<file path="src/rtl/ray_column_sequencer_if.sv">
// Bus between the column sequencer, the horizontal/vertical wall-intersection finders
// and the downstream column renderer. The sequencer is the master side.
interface ray_column_sequencer_if;
    logic [11:0] ray_playerX;
    logic [11:0] ray_playerY;
    logic [11:0] alpha;
    logic        begin_calc;

    logic        h_end_calc;
    logic        h_wall_found;
    logic [11:0] h_wallX;
    logic [11:0] h_wallY;
    logic        v_end_calc;
    logic        v_wall_found;
    logic [11:0] v_wallX;
    logic [11:0] v_wallY;

    logic        col_valid;
    logic        col_ready;
    logic [8:0]  col_index;
    logic [11:0] col_alpha;
    logic        col_h_hit;
    logic [11:0] col_h_x;
    logic [11:0] col_h_y;
    logic        col_v_hit;
    logic [11:0] col_v_x;
    logic [11:0] col_v_y;

    modport master (
        output ray_playerX, ray_playerY, alpha, begin_calc,
        input  h_end_calc, h_wall_found, h_wallX, h_wallY,
        input  v_end_calc, v_wall_found, v_wallX, v_wallY,
        output col_valid, col_index, col_alpha,
        output col_h_hit, col_h_x, col_h_y, col_v_hit, col_v_x, col_v_y,
        input  col_ready
    );

    modport slave (
        input  ray_playerX, ray_playerY, alpha, begin_calc,
        output h_end_calc, h_wall_found, h_wallX, h_wallY,
        output v_end_calc, v_wall_found, v_wallX, v_wallY,
        input  col_valid, col_index, col_alpha,
        input  col_h_hit, col_h_x, col_h_y, col_v_hit, col_v_x, col_v_y,
        output col_ready
    );
endinterface

</file>
<file path="src/rtl/ray_column_sequencer.sv">
// Frame-level raycaster driver: walks the screen columns, launches both intersection
// finders per column, pairs their results and hands each column to the renderer.
module ray_column_sequencer #(
    parameter int NUM_COLS   = 320,
    parameter int ANGLE_FULL = 1920,
    parameter int FOV        = 320,
    parameter int ANGLE_STEP = 1,
    parameter int TIMEOUT    = 4095
) (
    input  logic                   clock,
    input  logic                   reset,
    input  logic                   start_frame,
    input  logic [11:0]            playerX,
    input  logic [11:0]            playerY,
    input  logic [11:0]            player_angle,
    output logic                   busy,
    output logic                   frame_done,
    ray_column_sequencer_if.master bus
);
    typedef enum logic [1:0] {IDLE, ISSUE, WAIT, EMIT} state_t;

    typedef struct packed {
        logic        hit;
        logic [11:0] x;
        logic [11:0] y;
    } hit_t;

    localparam logic [12:0] FULL13 = 13'(ANGLE_FULL);

    state_t      state_q,  state_d;
    logic [11:0] px_q,     px_d;
    logic [11:0] py_q,     py_d;
    logic [11:0] alpha_q,  alpha_d;
    logic [8:0]  col_q,    col_d;
    logic [11:0] timer_q,  timer_d;
    logic        h_done_q, h_done_d;
    logic        v_done_q, v_done_d;
    hit_t        h_res_q,  h_res_d;
    hit_t        v_res_q,  v_res_d;
    logic        begin_q,  begin_d;
    logic        valid_q,  valid_d;
    logic        busy_q,   busy_d;
    logic        done_q,   done_d;

    // Angles are kept in [0, ANGLE_FULL); the 13-bit sum absorbs the +ANGLE_FULL bias.
    function automatic logic [11:0] first_angle(input logic [11:0] pa);
        logic [12:0] a;
        a = {1'b0, pa} + FULL13 - 13'(FOV / 2);
        if (a >= FULL13) a = a - FULL13;
        if (a >= FULL13) a = a - FULL13;
        return a[11:0];
    endfunction

    function automatic logic [11:0] next_angle(input logic [11:0] cur);
        logic [12:0] a;
        a = {1'b0, cur} + 13'(ANGLE_STEP);
        if (a >= FULL13) a = a - FULL13;
        return a[11:0];
    endfunction

    always_comb begin
        // NOTE: every _d gets its hold value first so no path through the case infers a latch.
        state_d  = state_q;
        px_d     = px_q;
        py_d     = py_q;
        alpha_d  = alpha_q;
        col_d    = col_q;
        timer_d  = timer_q;
        h_done_d = h_done_q;
        v_done_d = v_done_q;
        h_res_d  = h_res_q;
        v_res_d  = v_res_q;
        begin_d  = 1'b0;
        valid_d  = valid_q;
        busy_d   = busy_q;
        done_d   = 1'b0;

        unique case (state_q)
            IDLE: begin
                if (start_frame) begin
                    px_d    = playerX;
                    py_d    = playerY;
                    col_d   = '0;
                    alpha_d = first_angle(player_angle);
                    begin_d = 1'b1;
                    busy_d  = 1'b1;
                    state_d = ISSUE;
                end
            end
            ISSUE: begin
                h_done_d = 1'b0;
                v_done_d = 1'b0;
                h_res_d  = '0;
                v_res_d  = '0;
                timer_d  = '0;
                state_d  = WAIT;
            end
            WAIT: begin
                if (h_done_q && v_done_q) begin
                    valid_d = 1'b1;
                    state_d = EMIT;
                end else begin
                    // First end_calc from each finder wins; repeats are dropped.
                    if (bus.h_end_calc && !h_done_q) begin
                        h_done_d = 1'b1;
                        h_res_d  = '{hit: bus.h_wall_found, x: bus.h_wallX, y: bus.h_wallY};
                    end
                    if (bus.v_end_calc && !v_done_q) begin
                        v_done_d = 1'b1;
                        v_res_d  = '{hit: bus.v_wall_found, x: bus.v_wallX, y: bus.v_wallY};
                    end
                    // A silent finder leaves its cleared result, i.e. a reported miss.
                    if (timer_q == 12'(TIMEOUT)) begin
                        valid_d = 1'b1;
                        state_d = EMIT;
                    end else begin
                        timer_d = timer_q + 12'd1;
                    end
                end
            end
            EMIT: begin
                if (bus.col_ready) begin
                    valid_d = 1'b0;
                    if (col_q < 9'(NUM_COLS - 1)) begin
                        col_d   = col_q + 9'd1;
                        alpha_d = next_angle(alpha_q);
                        begin_d = 1'b1;
                        state_d = ISSUE;
                    end else begin
                        done_d  = 1'b1;
                        busy_d  = 1'b0;
                        state_d = IDLE;
                    end
                end
            end
            default: state_d = IDLE;
        endcase
    end

    // NOTE: result capture registers are reset too, so every output reads 0 out of reset.
    always_ff @(posedge clock or posedge reset) begin
        if (reset) begin
            state_q  <= IDLE;
            px_q     <= '0;
            py_q     <= '0;
            alpha_q  <= '0;
            col_q    <= '0;
            timer_q  <= '0;
            h_done_q <= 1'b0;
            v_done_q <= 1'b0;
            h_res_q  <= '0;
            v_res_q  <= '0;
            begin_q  <= 1'b0;
            valid_q  <= 1'b0;
            busy_q   <= 1'b0;
            done_q   <= 1'b0;
        end else begin
            state_q  <= state_d;
            px_q     <= px_d;
            py_q     <= py_d;
            alpha_q  <= alpha_d;
            col_q    <= col_d;
            timer_q  <= timer_d;
            h_done_q <= h_done_d;
            v_done_q <= v_done_d;
            h_res_q  <= h_res_d;
            v_res_q  <= v_res_d;
            begin_q  <= begin_d;
            valid_q  <= valid_d;
            busy_q   <= busy_d;
            done_q   <= done_d;
        end
    end

    assign bus.ray_playerX = px_q;
    assign bus.ray_playerY = py_q;
    assign bus.alpha       = alpha_q;
    assign bus.begin_calc  = begin_q;
    assign bus.col_valid   = valid_q;
    assign bus.col_index   = col_q;
    assign bus.col_alpha   = alpha_q;
    assign bus.col_h_hit   = h_res_q.hit;
    assign bus.col_h_x     = h_res_q.x;
    assign bus.col_h_y     = h_res_q.y;
    assign bus.col_v_hit   = v_res_q.hit;
    assign bus.col_v_x     = v_res_q.x;
    assign bus.col_v_y     = v_res_q.y;
    assign busy            = busy_q;
    assign frame_done      = done_q;
endmodule

</file>
<file path="src/flat_wrapper.sv">
// flat-port wrapper written by rule: the top's interface ports become plain ports
module ray_column_sequencer_flat 
#(
    parameter int NUM_COLS   = 320,
    parameter int ANGLE_FULL = 1920,
    parameter int FOV        = 320,
    parameter int ANGLE_STEP = 1,
    parameter int TIMEOUT    = 4095
)
  (clock, reset, start_frame, playerX, playerY, player_angle, busy, frame_done, bus_ray_playerX, bus_ray_playerY, bus_alpha, bus_begin_calc, bus_h_end_calc, bus_h_wall_found, bus_h_wallX, bus_h_wallY, bus_v_end_calc, bus_v_wall_found, bus_v_wallX, bus_v_wallY, bus_col_valid, bus_col_index, bus_col_alpha, bus_col_h_hit, bus_col_h_x, bus_col_h_y, bus_col_v_hit, bus_col_v_x, bus_col_v_y, bus_col_ready);
  ray_column_sequencer_if bus_i ();
  input  logic clock;
  input  logic reset;
  input  logic start_frame;
  input  logic [11:0] playerX;
  input  logic [11:0] playerY;
  input  logic [11:0] player_angle;
  output logic busy;
  output logic frame_done;
  output wire logic [$bits(bus_i.ray_playerX)-1:0] bus_ray_playerX;
  output wire logic [$bits(bus_i.ray_playerY)-1:0] bus_ray_playerY;
  output wire logic [$bits(bus_i.alpha)-1:0] bus_alpha;
  output wire logic [$bits(bus_i.begin_calc)-1:0] bus_begin_calc;
  input wire logic [$bits(bus_i.h_end_calc)-1:0] bus_h_end_calc;
  input wire logic [$bits(bus_i.h_wall_found)-1:0] bus_h_wall_found;
  input wire logic [$bits(bus_i.h_wallX)-1:0] bus_h_wallX;
  input wire logic [$bits(bus_i.h_wallY)-1:0] bus_h_wallY;
  input wire logic [$bits(bus_i.v_end_calc)-1:0] bus_v_end_calc;
  input wire logic [$bits(bus_i.v_wall_found)-1:0] bus_v_wall_found;
  input wire logic [$bits(bus_i.v_wallX)-1:0] bus_v_wallX;
  input wire logic [$bits(bus_i.v_wallY)-1:0] bus_v_wallY;
  output wire logic [$bits(bus_i.col_valid)-1:0] bus_col_valid;
  output wire logic [$bits(bus_i.col_index)-1:0] bus_col_index;
  output wire logic [$bits(bus_i.col_alpha)-1:0] bus_col_alpha;
  output wire logic [$bits(bus_i.col_h_hit)-1:0] bus_col_h_hit;
  output wire logic [$bits(bus_i.col_h_x)-1:0] bus_col_h_x;
  output wire logic [$bits(bus_i.col_h_y)-1:0] bus_col_h_y;
  output wire logic [$bits(bus_i.col_v_hit)-1:0] bus_col_v_hit;
  output wire logic [$bits(bus_i.col_v_x)-1:0] bus_col_v_x;
  output wire logic [$bits(bus_i.col_v_y)-1:0] bus_col_v_y;
  input wire logic [$bits(bus_i.col_ready)-1:0] bus_col_ready;
  assign bus_ray_playerX = bus_i.ray_playerX;
  assign bus_ray_playerY = bus_i.ray_playerY;
  assign bus_alpha = bus_i.alpha;
  assign bus_begin_calc = bus_i.begin_calc;
  assign bus_i.h_end_calc = bus_h_end_calc;
  assign bus_i.h_wall_found = bus_h_wall_found;
  assign bus_i.h_wallX = bus_h_wallX;
  assign bus_i.h_wallY = bus_h_wallY;
  assign bus_i.v_end_calc = bus_v_end_calc;
  assign bus_i.v_wall_found = bus_v_wall_found;
  assign bus_i.v_wallX = bus_v_wallX;
  assign bus_i.v_wallY = bus_v_wallY;
  assign bus_col_valid = bus_i.col_valid;
  assign bus_col_index = bus_i.col_index;
  assign bus_col_alpha = bus_i.col_alpha;
  assign bus_col_h_hit = bus_i.col_h_hit;
  assign bus_col_h_x = bus_i.col_h_x;
  assign bus_col_h_y = bus_i.col_h_y;
  assign bus_col_v_hit = bus_i.col_v_hit;
  assign bus_col_v_x = bus_i.col_v_x;
  assign bus_col_v_y = bus_i.col_v_y;
  assign bus_i.col_ready = bus_col_ready;
  ray_column_sequencer #(.NUM_COLS(NUM_COLS), .ANGLE_FULL(ANGLE_FULL), .FOV(FOV), .ANGLE_STEP(ANGLE_STEP), .TIMEOUT(TIMEOUT)) u_core (.clock(clock), .reset(reset), .start_frame(start_frame), .playerX(playerX), .playerY(playerY), .player_angle(player_angle), .busy(busy), .frame_done(frame_done), .bus(bus_i));
endmodule
</file>
<file path="config.mk">
export PLATFORM = ihp-sg13g2
export DESIGN_NAME = ray_column_sequencer_flat
export DESIGN_NICKNAME = d
export VERILOG_FILES = /design/src/rtl/ray_column_sequencer_if.sv /design/src/rtl/ray_column_sequencer.sv /design/src/flat_wrapper.sv
export SDC_FILE = /design/constraint.sdc
export NUM_CORES = 1
export LEC_CHECK = 0
export ABC_CLOCK_PERIOD_IN_PS = 9200
export BUFFER_PORTS_ARGS = -buffer_cell sg13g2_buf_1
export CORE_ASPECT_RATIO = 1.1
export CORE_MARGIN = 24
export CORE_UTILIZATION = 35
export CTS_CLUSTER_SIZE = 4
export DETAILED_ROUTE_END_ITERATION = 6
export PLACE_DENSITY = 0.56
export SYNTH_ARGS = -nofsm -noshare
export SYNTH_HDL_FRONTEND = slang
export SYNTH_SLANG_ARGS = --single-unit
</file>
<file path="constraint.sdc">
create_clock -name clock -period 9.2 [get_ports clock]
set_clock_uncertainty 0.2 [all_clocks]
set_input_delay 1.84 -clock clock [delete_from_list [all_inputs] [get_ports clock]]
set_output_delay 1.84 -clock clock [all_outputs]
set_load 0.02 [all_outputs]
</file>
<file path="ihp-sg13g2_excerpts/config.mk">
# Excerpt of ihp-sg13g2/config.mk
# The design's config.mk overrides what is set with ?=.
export DONT_USE_CELLS += \
sg13g2_lgcp_1 \
sg13g2_sighold \
sg13g2_slgcp_1 \
sg13g2_dfrbp_2
export MIN_ROUTING_LAYER    ?= Metal2
export MAX_ROUTING_LAYER    ?= Metal5
</file>
<file path="ihp-sg13g2_excerpts/tech.lef">
# Excerpt of ihp-sg13g2/lef/sg13g2_tech.lef
LAYER Metal2
  TYPE ROUTING ;
  DIRECTION VERTICAL ;
  PITCH 0.48 ;
  WIDTH 0.20 ;
END Metal2
LAYER Metal3
  TYPE ROUTING ;
  DIRECTION HORIZONTAL ;
  PITCH 0.42 ;
  WIDTH 0.20 ;
END Metal3
LAYER Metal4
  TYPE ROUTING ;
  DIRECTION VERTICAL ;
  PITCH 0.48 ;
  WIDTH 0.20 ;
END Metal4
LAYER Metal5
  TYPE ROUTING ;
  DIRECTION HORIZONTAL ;
  PITCH 0.42 ;
  WIDTH 0.20 ;
END Metal5
# Excerpt of ihp-sg13g2/lef/sg13g2_stdcell.lef
SITE CoreSite
  CLASS CORE ;
  SIZE 0.48 BY 3.78 ;
END CoreSite
</file>
<file path="ihp-sg13g2_excerpts/setRC.tcl">
# Excerpt of ihp-sg13g2/setRC.tcl
# kohm/um and pF/um, for estimates until the routed wires are extracted.
set_layer_rc -layer Metal2 -resistance 2.53519E-03 -capacitance 1.69121E-04
set_layer_rc -layer Metal3 -resistance 1.54329E-03 -capacitance 1.82832E-04
set_layer_rc -layer Metal4 -resistance 6.31424E-04 -capacitance 1.66454E-04
set_layer_rc -layer Metal5 -resistance 6.84051E-04 -capacitance 8.57431E-05
set_wire_rc -signal -resistance 2.07259E-03 -capacitance 1.73072E-04
set_wire_rc -clock -resistance 2.48603E-03 -capacitance 1.44812E-04
</file>
<file path="ihp-sg13g2_excerpts/cells.lib">
/* An excerpt, not the whole library; the values are those that the flow read. Cells: for some kinds
   of gate, the type with the most instances after synthesis of the first run. It also covers part
   of the worst setup path after layout of the first run. Some of that path's arcs have their delay
   table, in full. Where several tables fit an arc's edges, the slowest sets its delay; tables that
   set no delay on this path are left out. Everything else is left out. */
/* ihp-sg13g2/lib/sg13g2_stdcell_typ_1p20V_25C.lib */
library (sg13g2_stdcell_typ_1p20V_25C) {
  delay_model : table_lookup;
  capacitive_load_unit (1,pf);
  leakage_power_unit : "1pW";
  time_unit : "1ns";
  voltage_unit : "1V";
  nom_temperature : 25;
  nom_voltage : 1.2;
  operating_conditions (sg13g2_stdcell_typ_1p20V_25C) {
    process : 1;
    temperature : 25;
    voltage : 1.2;
  }
  lu_table_template (TIMING_DELAY_7x7ds1) {
    variable_1 : input_net_transition;
    variable_2 : total_output_net_capacitance;
  }
  cell (sg13g2_and2_1) {
    area : 9.072;
    pin (X) {
      direction : "output";
      function : "(A*B)";
      timing () {
        related_pin : "A";
        timing_sense : positive_unate;
        timing_type : combinational;
        cell_rise (TIMING_DELAY_7x7ds1) {
          index_1 ("0.0186, 0.0966, 0.174, 0.3294, 0.6408, 1.263, 2.5074");
          index_2 ("0.001, 0.0234, 0.039, 0.0648, 0.108, 0.18, 0.3");
          values ( \
            "0.0662975, 0.135082, 0.178785, 0.250414, 0.370133, 0.569514, 0.901405", \
            "0.0984872, 0.168245, 0.211872, 0.283658, 0.403311, 0.603293, 0.934841", \
            "0.119611, 0.190195, 0.234048, 0.305842, 0.425474, 0.624939, 0.957404", \
            "0.149466, 0.222967, 0.266575, 0.337999, 0.457728, 0.657588, 0.989787", \
            "0.189275, 0.270038, 0.31354, 0.384691, 0.503639, 0.703789, 1.03538", \
            "0.24278, 0.336912, 0.380839, 0.4522, 0.570777, 0.769751, 1.10164", \
            "0.314294, 0.430414, 0.478318, 0.550556, 0.670703, 0.870141, 1.2022" \
          );
        }
      }
    }
    pin (A) {
      direction : "input";
      capacitance : 0.00254256;
    }
    pin (B) {
      direction : "input";
      capacitance : 0.00253612;
    }
  }
  cell (sg13g2_dfrbpq_1) {
    area : 48.9888;
    cell_leakage_power : 510.516;
    pin (Q) {
      direction : "output";
      function : "IQ";
    }
    pin (CLK) {
      direction : "input";
      capacitance : 0.00276968;
    }
    pin (D) {
      direction : "input";
      capacitance : 0.00141962;
    }
    pin (RESET_B) {
      direction : "input";
      capacitance : 0.00508666;
    }
    ff (IQ,IQN) {
      clear : "RESET_B'";
      clocked_on : "CLK";
      next_state : "D";
    }
  }
  cell (sg13g2_mux2_1) {
    area : 18.144;
    pin (X) {
      direction : "output";
      function : "(!S*A0)+(S*A1)";
      timing () {
        related_pin : "S";
        timing_sense : negative_unate;
        timing_type : combinational;
        when : "(A0 * !A1)";
        cell_fall (TIMING_DELAY_7x7ds1) {
          index_1 ("0.0186, 0.0966, 0.174, 0.3294, 0.6408, 1.263, 2.5074");
          index_2 ("0.001, 0.0234, 0.039, 0.0648, 0.108, 0.18, 0.3");
          values ( \
            "0.138607, 0.204684, 0.240811, 0.299048, 0.395457, 0.555442, 0.821987", \
            "0.171992, 0.237997, 0.274246, 0.332492, 0.428918, 0.58914, 0.855724", \
            "0.193266, 0.259153, 0.295551, 0.353757, 0.450214, 0.610351, 0.876965", \
            "0.223782, 0.289763, 0.326061, 0.384371, 0.480781, 0.640974, 0.90745", \
            "0.268417, 0.334422, 0.370815, 0.429111, 0.525507, 0.685743, 0.952196", \
            "0.330238, 0.396961, 0.433315, 0.491585, 0.588106, 0.748273, 1.01484", \
            "0.412935, 0.481315, 0.517845, 0.576458, 0.672935, 0.833431, 1.0999" \
          );
        }
      }
    }
    pin (A0) {
      direction : "input";
      capacitance : 0.00278055;
    }
    pin (A1) {
      direction : "input";
      capacitance : 0.00288461;
    }
    pin (S) {
      direction : "input";
      capacitance : 0.00505031;
    }
  }
  cell (sg13g2_nand3_1) {
    area : 9.072;
    cell_leakage_power : 87.1848;
    pin (Y) {
      direction : "output";
      function : "!(A*B*C)";
    }
    pin (A) {
      direction : "input";
      capacitance : 0.00287977;
    }
    pin (B) {
      direction : "input";
      capacitance : 0.00300949;
    }
    pin (C) {
      direction : "input";
      capacitance : 0.00297917;
    }
  }
  cell (sg13g2_o21ai_1) {
    area : 9.072;
    cell_leakage_power : 126.64;
    pin (Y) {
      direction : "output";
      function : "!((A1+A2)*B1)";
    }
    pin (A1) {
      direction : "input";
      capacitance : 0.00337155;
    }
    pin (A2) {
      direction : "input";
      capacitance : 0.0033406;
    }
    pin (B1) {
      direction : "input";
      capacitance : 0.00320963;
    }
  }
}
</file>
Word level (Yosys, flattened, before mapping)
Index checks and enable logic that the tools add are counted.

Add/sub/neg operators: 8. Shift operators: 0. Bitwise gates (word level): 0. Multipliers: 0. Mux-type cells: 49. Reduce and logical (&&, ||, !) cells: 17. Div/mod/pow operators: 0. Equality and inequality tests: 13. Order comparisons: 4.

Operators with widths (number): $mux 25 (4); $pmux 25 s2 (2); $mux 12 (7); $pmux 12 s2 (2); $ge 13x11->1 const B (3); $mux 13 (3); $mux 9 (3); $sub 12x11->12 const B (2); $pmux 9 s2 (1); $mux 1 (17); $reduce_and 3->1 (5); $add 12x1->13 const B (1); $add 12x11->13 const B (1); $sub 13x11->13 const B (1); $sub 13x8->13 const B (1); $add 12x1->12 const B (1); $eq 12x12->1 const B (1); $ne 2x2->1 const B (5); $pmux 1 s2 (5); $add 9x1->9 const B (1); $lt 9x9->1 const B (1); $mux 2 (4); $pmux 2 s4 (1); $reduce_and 4->1 (2); 9 further kinds (17).

Input port bits: 92. Memories: 0. Memory bits (read-only): 0. Word-level logic and storage cells: 109. Flip-flop bits (word level): 115. Bits in latches: 0. Memory bits (writable): 0. Output and inout port bits: 111.

Depth between registers and ports, before layout
Gate-level depths: netlist of the first run.

Depth after elaboration: 10. Depth in mapped cells: 10. Mapped depth without buffers: 6.

Worst setup path after synthesis of the first run
No wires, ideal clock.

Kind: input to register. From: input start_frame. To: register u_core.alpha_q[9] (netlist: u_core.bus.alpha[9]). Data required time: 8862 ps. Arrival: 2494 ps. Buffers on the path: 2. Library setup time: 138 ps. Slack: 6368 ps. Stages on the path: 7. Cells stage by stage: a22oi_1 -> or3_1 -> buf_8 -> inv_8 -> buf_16 -> nand3_1 -> a221oi_1.

Cells in the longest elaborated chain, start to end: 2.

RTL lines: from (decl) (line flat_wrapper.sv:14) `input logic start_frame;`; $ne 2x2->1 (no source line); $reduce_and 4->1 (no source line); to (signal assigned) (line ray_column_sequencer.sv:161) `alpha_q <= alpha_d;`; to (decl) (line ray_column_sequencer.sv:33) `logic [11:0] alpha_q, alpha_d;`.

Every way passes these cells. A chain may end at the register's enable or synchronous reset.

Worst setup path after layout of the first run
From: input start_frame. To: register u_core.px_q[6] (netlist: u_core.bus.ray_playerX[6]).

Cells in the longest elaborated chain, start to end: 1.

RTL lines: $reduce_and 2->1 (no source line); to (signal assigned) (line ray_column_sequencer.sv:159) `px_q <= px_d;`; to (decl) (line ray_column_sequencer.sv:31) `logic [11:0] px_q, px_d;`.

Every way passes these cells.

Cells and area after synthesis of the first run, for the excerpt's cell types
Cells by type: dfrbpq_1 (number 115, total area 5633.7 sq um); o21ai_1 (number 89, total area 807.4 sq um); nand3_1 (number 73, total area 662.3 sq um); mux2_1 (number 30, total area 544.3 sq um); and2_1 (number 7, total area 63.5 sq um); other types (29) (number 259, total area 2307.7 sq um); all cells (number 573, total area 10018.9 sq um).

Slew, load and delay along the final worst setup path of the first run
Loads are pin plus wire capacitance. Wire resistance can move a delay away from a plain table lookup.

Kind: input to register. Arrival at the input port: 1.8400 ns.

Arc by arc: buf_1 (pins A->X, edge in and out rise->rise, input wire delay 0.0001 ns, input slew 0.0002 ns, load 0.0202 pF, cell delay 0.0976 ns, arrival at the output 1.9377 ns); and2_1 (pins A->X, edge in and out rise->rise, input wire delay 0.0004 ns, input slew 0.0892 ns, load 0.0282 pF, cell delay 0.1782 ns, arrival at the output 2.1162 ns); buf_1 (pins A->X, edge in and out rise->rise, input wire delay 0.0003 ns, input slew 0.1223 ns, load 0.0255 pF, cell delay 0.1622 ns, arrival at the output 2.2787 ns); buf_1 (pins A->X, edge in and out rise->rise, input wire delay 0.0002 ns, input slew 0.1106 ns, load 0.0511 pF, cell delay 0.2300 ns, arrival at the output 2.5090 ns); buf_1 (pins A->X, edge in and out rise->rise, input wire delay 0.0006 ns, input slew 0.2125 ns, load 0.0512 pF, cell delay 0.2558 ns, arrival at the output 2.7654 ns); mux2_1 (pins S->X, edge in and out rise->fall, input wire delay 0.0006 ns, input slew 0.2134 ns, load 0.0050 pF, cell delay 0.2128 ns, arrival at the output 2.9788 ns).

Arrival: 2.9789 ns. Data required time: 9.2441 ns. Slack: 6.2652 ns.

==> summary.txt, run 1 <==
Status - finished with violations
Violated checks - max-fanout violations
I/O pins - 203
Simple-Gate Fraction of Synth Area - 0.164
Worst setup EP type - register
Root Buffer - buf_8
First-pass GRT wire length - 36.1 mm
Gp weighted congestion - 0.618
Fraction of layout cells with a size suffix above 1 - 0.0665
Placed inst area - 11400 µm²
Port bufs - 202
Final hold vios - 0
Final setup margin - 6.27 ns
Slew margin rel. - 0.850
Cell taking the most area after synthesis - dfrbpq_1
Max-fanout violation count - 1
Die width - 209 µm
NetSw - 655 µW
Routed wire length - 23.5 mm
Syn. warnings - 1
Setup bufs post-CTS - 0
Cell count after synthesis - 573
CTS Hold Buffers Added - 0
H-tree levels - 5
Global route hottest layer - Metal2
Sequential fraction of the synthesis area - 0.562
Critical Path RT - 9.24 ns
Grt ovf - 0
Nets - 923
Final instance area - 12900 µm²
Crit-path max FO - 8
Area of the multi-input gates - 3450 µm²
Compound-Gate Fraction of Synth Area - 0.120
CTS max path bufs - 3
DP HPWL - 19.0 mm
Global-route usage over all layers - 0.0661
Clock latency at the later pin of the worst-skew pair - 0.36 ns
Metal3 GRT Util - 0.122
Int Power - 1670 µW
Synth top cells by count - dfrbpq_1 (115), o21ai_1 (89), nand3_1 (73)
Clock sink count - 115
Setup crit start kind - input port
Ant diodes - 0
Switch share - 0.281
TNS Setup - 0 ns
Setup CP Type - in -> reg
Yosys reg bits - 115
Core ar. - 28000 µm²
Initial antenna violation count - 0
Post-CTS Resized - 0
CTS tree - built
Critical Path AT - 2.98 ns
Metal3 wire length - 12.3 mm
CTS Buf Count - 49
Yosys cell types - 34
Pin count of the biggest net entering global routing - 17
Clk slew on worst S/H paths - 0.02 ns
Synth Flop Type - dfrbpq_1
WP buf/inv - 4
Crit-path cells - buf_1, and2_1, buf_1, buf_1, buf_1, mux2_1
Final Max Tran Viols - 0
Area share of the largest cell type after synthesis - 0.562
Hold_ws - 0.0839 ns
Die H - 225 µm
WL Metal2 - 11.0 mm
Worst vdd ir - 5220 µV
Top cells by area, synth - dfrbpq_1 (56%), o21ai_1 (8.1%), nand3_1 (6.6%)
Fin util - 0.461
FILL cells - 1665
CP max stage delay - 0.26 ns
WL/cell - 27.9 µm
Least-Margin Pin Slew - 0.377 ns
Period utilization - 0.319
CP max-delay cell - buf_1
Clock share of power - 0.309
Initial Util - 0.357
Pre-Repair DR Iteration Count - 4
Post-Syn Area - 10000 µm²
Initial DRC Count - 162
Vias in the first global route - 5256
Unrepaired setup endpoints after global routing - no
Tapcells - 0
Die outline area - 47200 µm²
Max Freq - 0.341 GHz
Vias - 4846
Combinational cell fraction of total power - 0.242
Pwr dens - 180 nW/µm²
Top-count cell post-synth - dfrbpq_1
Max-cap violations - 0
Worst hold-check path type - reg -> reg
Synth Area per Inst - 17.5 µm²
Leakage power - 1.03 µW
DR WL Metal4 - 169 µm
Post-synthesis mux area share - 0.0543
Metal4 Use GR - 0
Routed Antenna Nets - 0
Setup-failing EPs final - 0
Vias per cell - 5.76
Largest family of logic cells by synthesized area - simple AND/OR/NAND/NOR gates
Xor/xnor share of the synthesized area - 0.00580
Syn nets - 665
Area Overhead vs Synth - 29.1%
Place WS - 5.88 ns
Row Count - 46
Grt Metal2 use - 0.144
Sequential share of power - 0.449
Final worst path period need - 2.93 ns
Delay-heaviest family, CP - buffers and inverters
Cell mode on critical path - buf_1
# DRC - 0
Seq. cell area - 5630 µm²
## power groups by stage
stage,Combinational [µW],Sequential [µW],Clock (µW)
after global placement,564,1050,0
after CTS,572,1050,727
final,564,1050,719
after floorplan,304,1140,0
after detailed placement,569,1050,0
after global routing,621,1060,754
## worst register-to-register path: stages (launching register included)
cell,delay [ns]
dfrbpq_1,0.24
buf_1,0.16
nand2b_1,0.17
buf_1,0.19
buf_1,0.20
buf_1,0.15
buf_1,0.16
buf_1,0.19
nand3_1,0.12
o21ai_1,0.06
## flip-flops by register name, indices dropped and copies added (netlist names), 2 cells and up
name                    flops
u_core.timer_q             12
u_core.bus.col_v_y         12
u_core.bus.ray_playerX     12
u_core.bus.col_h_y         12
u_core.bus.col_index        9
u_core.bus.ray_playerY     12
u_core.bus.col_v_x         12
u_core.bus.alpha           12
u_core.state_q              2
u_core.bus.col_h_x         12
## placed cells by master (no fill, tap or decap), types with 17 or more instances in the layout
cell type    n
a21oi_1     22
buf_1      257
buf_8       33
dfrbpq_1   115
inv_1       85
mux2_1      30
nand2_1     26
nand3_1     73
nor2_1      17
o21ai_1     89
## final timing paths
path	startpoint	endpoint	slack, ns	cells past startpoint
hold reg to reg	u_core.bus.col_h_x[9]$_DFFE_PP0P_	u_core.bus.col_h_x[9]$_DFFE_PP0P_	0.08	2
setup / recovery	start_frame	u_core.bus.ray_playerX[6]$_DFFE_PP0P_	6.27	6
max in group asynchronous	reset	u_core.bus.col_h_x[0]$_DFFE_PP0P_	6.29	6
setup reg to reg	u_core.state_q[1]$_DFFE_PP0P_	u_core.bus.col_v_y[4]$_DFFE_PP0P_	7.22	9
min in group asynchronous	reset	u_core.bus.ray_playerX[0]$_DFFE_PP0P_	1.57	2
hold / removal	u_core.bus.col_h_x[9]$_DFFE_PP0P_	u_core.bus.col_h_x[9]$_DFFE_PP0P_	0.08	2
## per-stage QoR
step	std cells	power [µW]
6_report	842	2330
5_1_grt	842	2440
4_1_cts	842	2350
3_5_place_dp	780	1620
3_3_place_gp	780	1610
2_1_floorplan	573	1440
## layer usage
| layer | vias to the layer above | share of wire |
|---|---|---|
| Metal2 | 2226 | 0.47 |
| Metal3 | 54 | 0.52 |
| Metal5 | - | 0 |
| Metal1 | 2566 | - |
| Metal4 | 0 | 0.0072 |
## cells by family (layout without fill, tap and decap cells)
logic type | after synthesis | in the layout
AO/OA/AOI/OAI | 127 | 127
XOR/XNOR | 4 | 4
buffers and inverters | 123 | 392
flip-flops | 115 | 115
multiplexers | 30 | 30
AND/OR/NAND/NOR | 174 | 174
## area by class of cell
| class | instances | share of cell area |
|---|---|---|
| inverter | 73 | 0.0317 |
| clock inverter | 13 | 0.00547 |
| timing repair buffer | 257 | 0.144 |
| sequential | 115 | 0.436 |
| multi-input combinational | 335 | 0.267 |
| clock buffer | 49 | 0.116 |
(Power assumes the default switching activity.)
==> run 2, diff against run 1 <==
Settings changed: ABC_CLOCK_PERIOD_IN_PS 9200 to 2400, PLACE_DENSITY 0.56 to 0.58.
Clock period 9.2 ns to 2.4 ns, I/O delays scaled along.
==> summary.txt, run 2 (same netlist as run 1, synthesis figures left out) <==
Clk slew on worst S/H paths - 0.02 ns (about the same)
Vias per cell - 5.73 (was 5.76)
Status - finished with violations (unchanged)
Slew margin rel. - 0.856 (was 0.850)
Nets - 928 (was 923)
CTS Buf Count - 49 (unchanged)
Global-route usage over all layers - 0.0684 (was 0.0661)
Post-CTS Resized - 0 (unchanged)
Final hold vios - 0 (unchanged)
CP max stage delay - 0.28 ns (was 0.26 ns)
I/O pins - 203 (unchanged)
Initial DRC Count - 198 (was 162)
Max Freq - 0.565 GHz
Fraction of layout cells with a size suffix above 1 - 0.0720 (was 0.0665)
Worst hold-check path type - reg -> reg (unchanged)
Initial antenna violation count - 0 (unchanged)
Die width - 209 µm (unchanged)
First-pass GRT wire length - 37.0 mm (was 36.1 mm)
Period utilization - 0.738
TNS Setup - 0 ns (unchanged)
Core ar. - 28000 µm² (unchanged)
Tapcells - 0 (unchanged)
H-tree levels - 5 (unchanged)
Initial Util - 0.357 (unchanged)
CTS max path bufs - 3 (unchanged)
Die outline area - 47200 µm² (unchanged)
DP HPWL - 19.3 mm (was 19.0 mm)
WL/cell - 28.3 µm (was 27.9 µm)
# DRC - 0 (unchanged)
Leakage power - 1.02 µW (was 1.03 µW)
Commonest cells after routing, fill and taps aside - buf_1 (258), dfrbpq_1 (115), o21ai_1 (89) (was buf_1 (257), dfrbpq_1 (115), o21ai_1 (89))
Most common cell after layout, fill and taps aside - buf_1 (unchanged)
Gp weighted congestion - 0.613 (was 0.618)
Port bufs - 202 (unchanged)
Area Overhead vs Synth - 29.6% (was 29.1%)
Worst vdd ir - 6530 µV (was 5220 µV)
Least-Margin Pin Slew - 0.362 ns (was 0.377 ns)
Worst setup EP type - register (unchanged)
Clock latency at the later pin of the worst-skew pair - 0.37 ns (was 0.36 ns)
Unrepaired setup endpoints after global routing - no (unchanged)
Fin util - 0.463 (was 0.461)
Vias in the first global route - 5246 (was 5256)
Crit-path cells - and2_1, a22oi_1, or3_1, inv_8, buf_2, buf_1, a21oi_1, a21oi_1 (was buf_1, and2_1, buf_1, buf_1, buf_1, mux2_1)
Pwr dens - 687 nW/µm² (was 180 nW/µm²)
CP max-delay cell - dfrbpq_1 (was buf_1)
Setup crit start kind - register (was input port)
Crit-path max FO - 8 (unchanged)
Setup-failing EPs final - 0 (unchanged)
Final worst path period need - 1.77 ns
CTS tree - built (unchanged)
Grt ovf - 0 (unchanged)
Root Buffer - buf_8 (unchanged)
Clock sink count - 115 (unchanged)
CTS Hold Buffers Added - 0 (unchanged)
Final Max Tran Viols - 0 (unchanged)
Pin count of the biggest net entering global routing - 17 (unchanged)
Pre-Repair DR Iteration Count - 4 (unchanged)
Row Count - 46 (unchanged)
Die H - 225 µm (unchanged)
Max-cap violations - 0 (unchanged)
Routed Antenna Nets - 0 (unchanged)
Setup bufs post-CTS - 0 (unchanged)
Setup CP Type - reg -> reg (was in -> reg)
Violated checks - max-fanout violations (unchanged)
Max-fanout violation count - 1 (unchanged)
Vias - 4850 (was 4846)
Ant diodes - 0 (unchanged)
Critical Path AT - 1.81 ns (was 2.98 ns)
Cell mode on critical path - a21oi_1 (was buf_1)
Routed wire length - 24.0 mm (was 23.5 mm)
Critical Path RT - 2.43 ns (was 9.24 ns)
[run 2: cell count changes in the layout (fill, tap and decap cells not counted), sizes merged]
cell / before / now
buf: 306 / 311
[run 2: worst paths after layout]
| path | startpoint | end | slack [ns] | cells after the start |
|---|---|---|---|---|
| max reg2reg | u_core.state_q[0]$_DFFE_PP0P_ | u_core.bus.alpha[4]$_DFFE_PP0P_ | 0.63 | 8 |
| min in group asynchronous | reset | u_core.bus.ray_playerY[6]$_DFFE_PP0P_ | 0.18 | 2 |
| min reg2reg | u_core.bus.col_v_x[6]$_DFFE_PP0P_ | u_core.bus.col_v_x[6]$_DFFE_PP0P_ | 0.08 | 2 |
| min | u_core.bus.col_v_x[6]$_DFFE_PP0P_ | u_core.bus.col_v_x[6]$_DFFE_PP0P_ | 0.08 | 2 |
| max | u_core.state_q[0]$_DFFE_PP0P_ | u_core.bus.alpha[4]$_DFFE_PP0P_ | 0.63 | 8 |
| max in group asynchronous | reset | u_core.bus.col_h_x[1]$_DFFE_PP0P_ | 1.16 | 5 |
[run 2: final cells by class]
cell class / instances / area, µm²
multi-input combinational: 335 / 3450
fill: 1682 / 15100
inverter: 73 / 412
sequential: 115 / 5630
clock buffer: 49 / 1500
clock inverter: 13 / 70.8
timing repair buffer: 262 / 1910
[run 2: worst max-delay path: cells and delay by family (launching register included)]
family          cells  cell delay [ns]
simple gates        2             0.50
buf+inv             3             0.32
flops               1             0.28
compound gates      3             0.35
[run 2: routing by layer]
metal | vias up | wire length (µm) | track usage
Metal1 | 2586 | - | -
Metal2 | 2220 | 12300 | 0.161
Metal3 | 44 | 11400 | 0.116
Metal4 | 0 | 237 | 0.000926
Metal5 | - | 0 | 0
[run 2: power by group]
part,total (µW),internal (µW),switching (µW)
Clock,2750,1990,764
Combinational,2170,760,1410
Sequential,4000,3670,327
Total,8920,6420,2500
[run 2: per-stage QoR]
stage | setup slack (ns) | hold slack, ns | total power (µW) | std cells | area (µm²)
6_report | 0.629 | 0.0829 | 8920 | 847 | 13000
5_1_grt | 0.480 | 0.0406 | 9390 | 847 | 13000
4_1_cts | 0.626 | 0.0428 | 9020 | 847 | 13000
3_5_place_dp | 0.628 | 0.0785 | 6230 | 785 | 11400
3_3_place_gp | 0.652 | 0.0734 | 6170 | 785 | 11400
2_1_floorplan | 0.504 | 0.0708 | 5510 | 573 | 10000
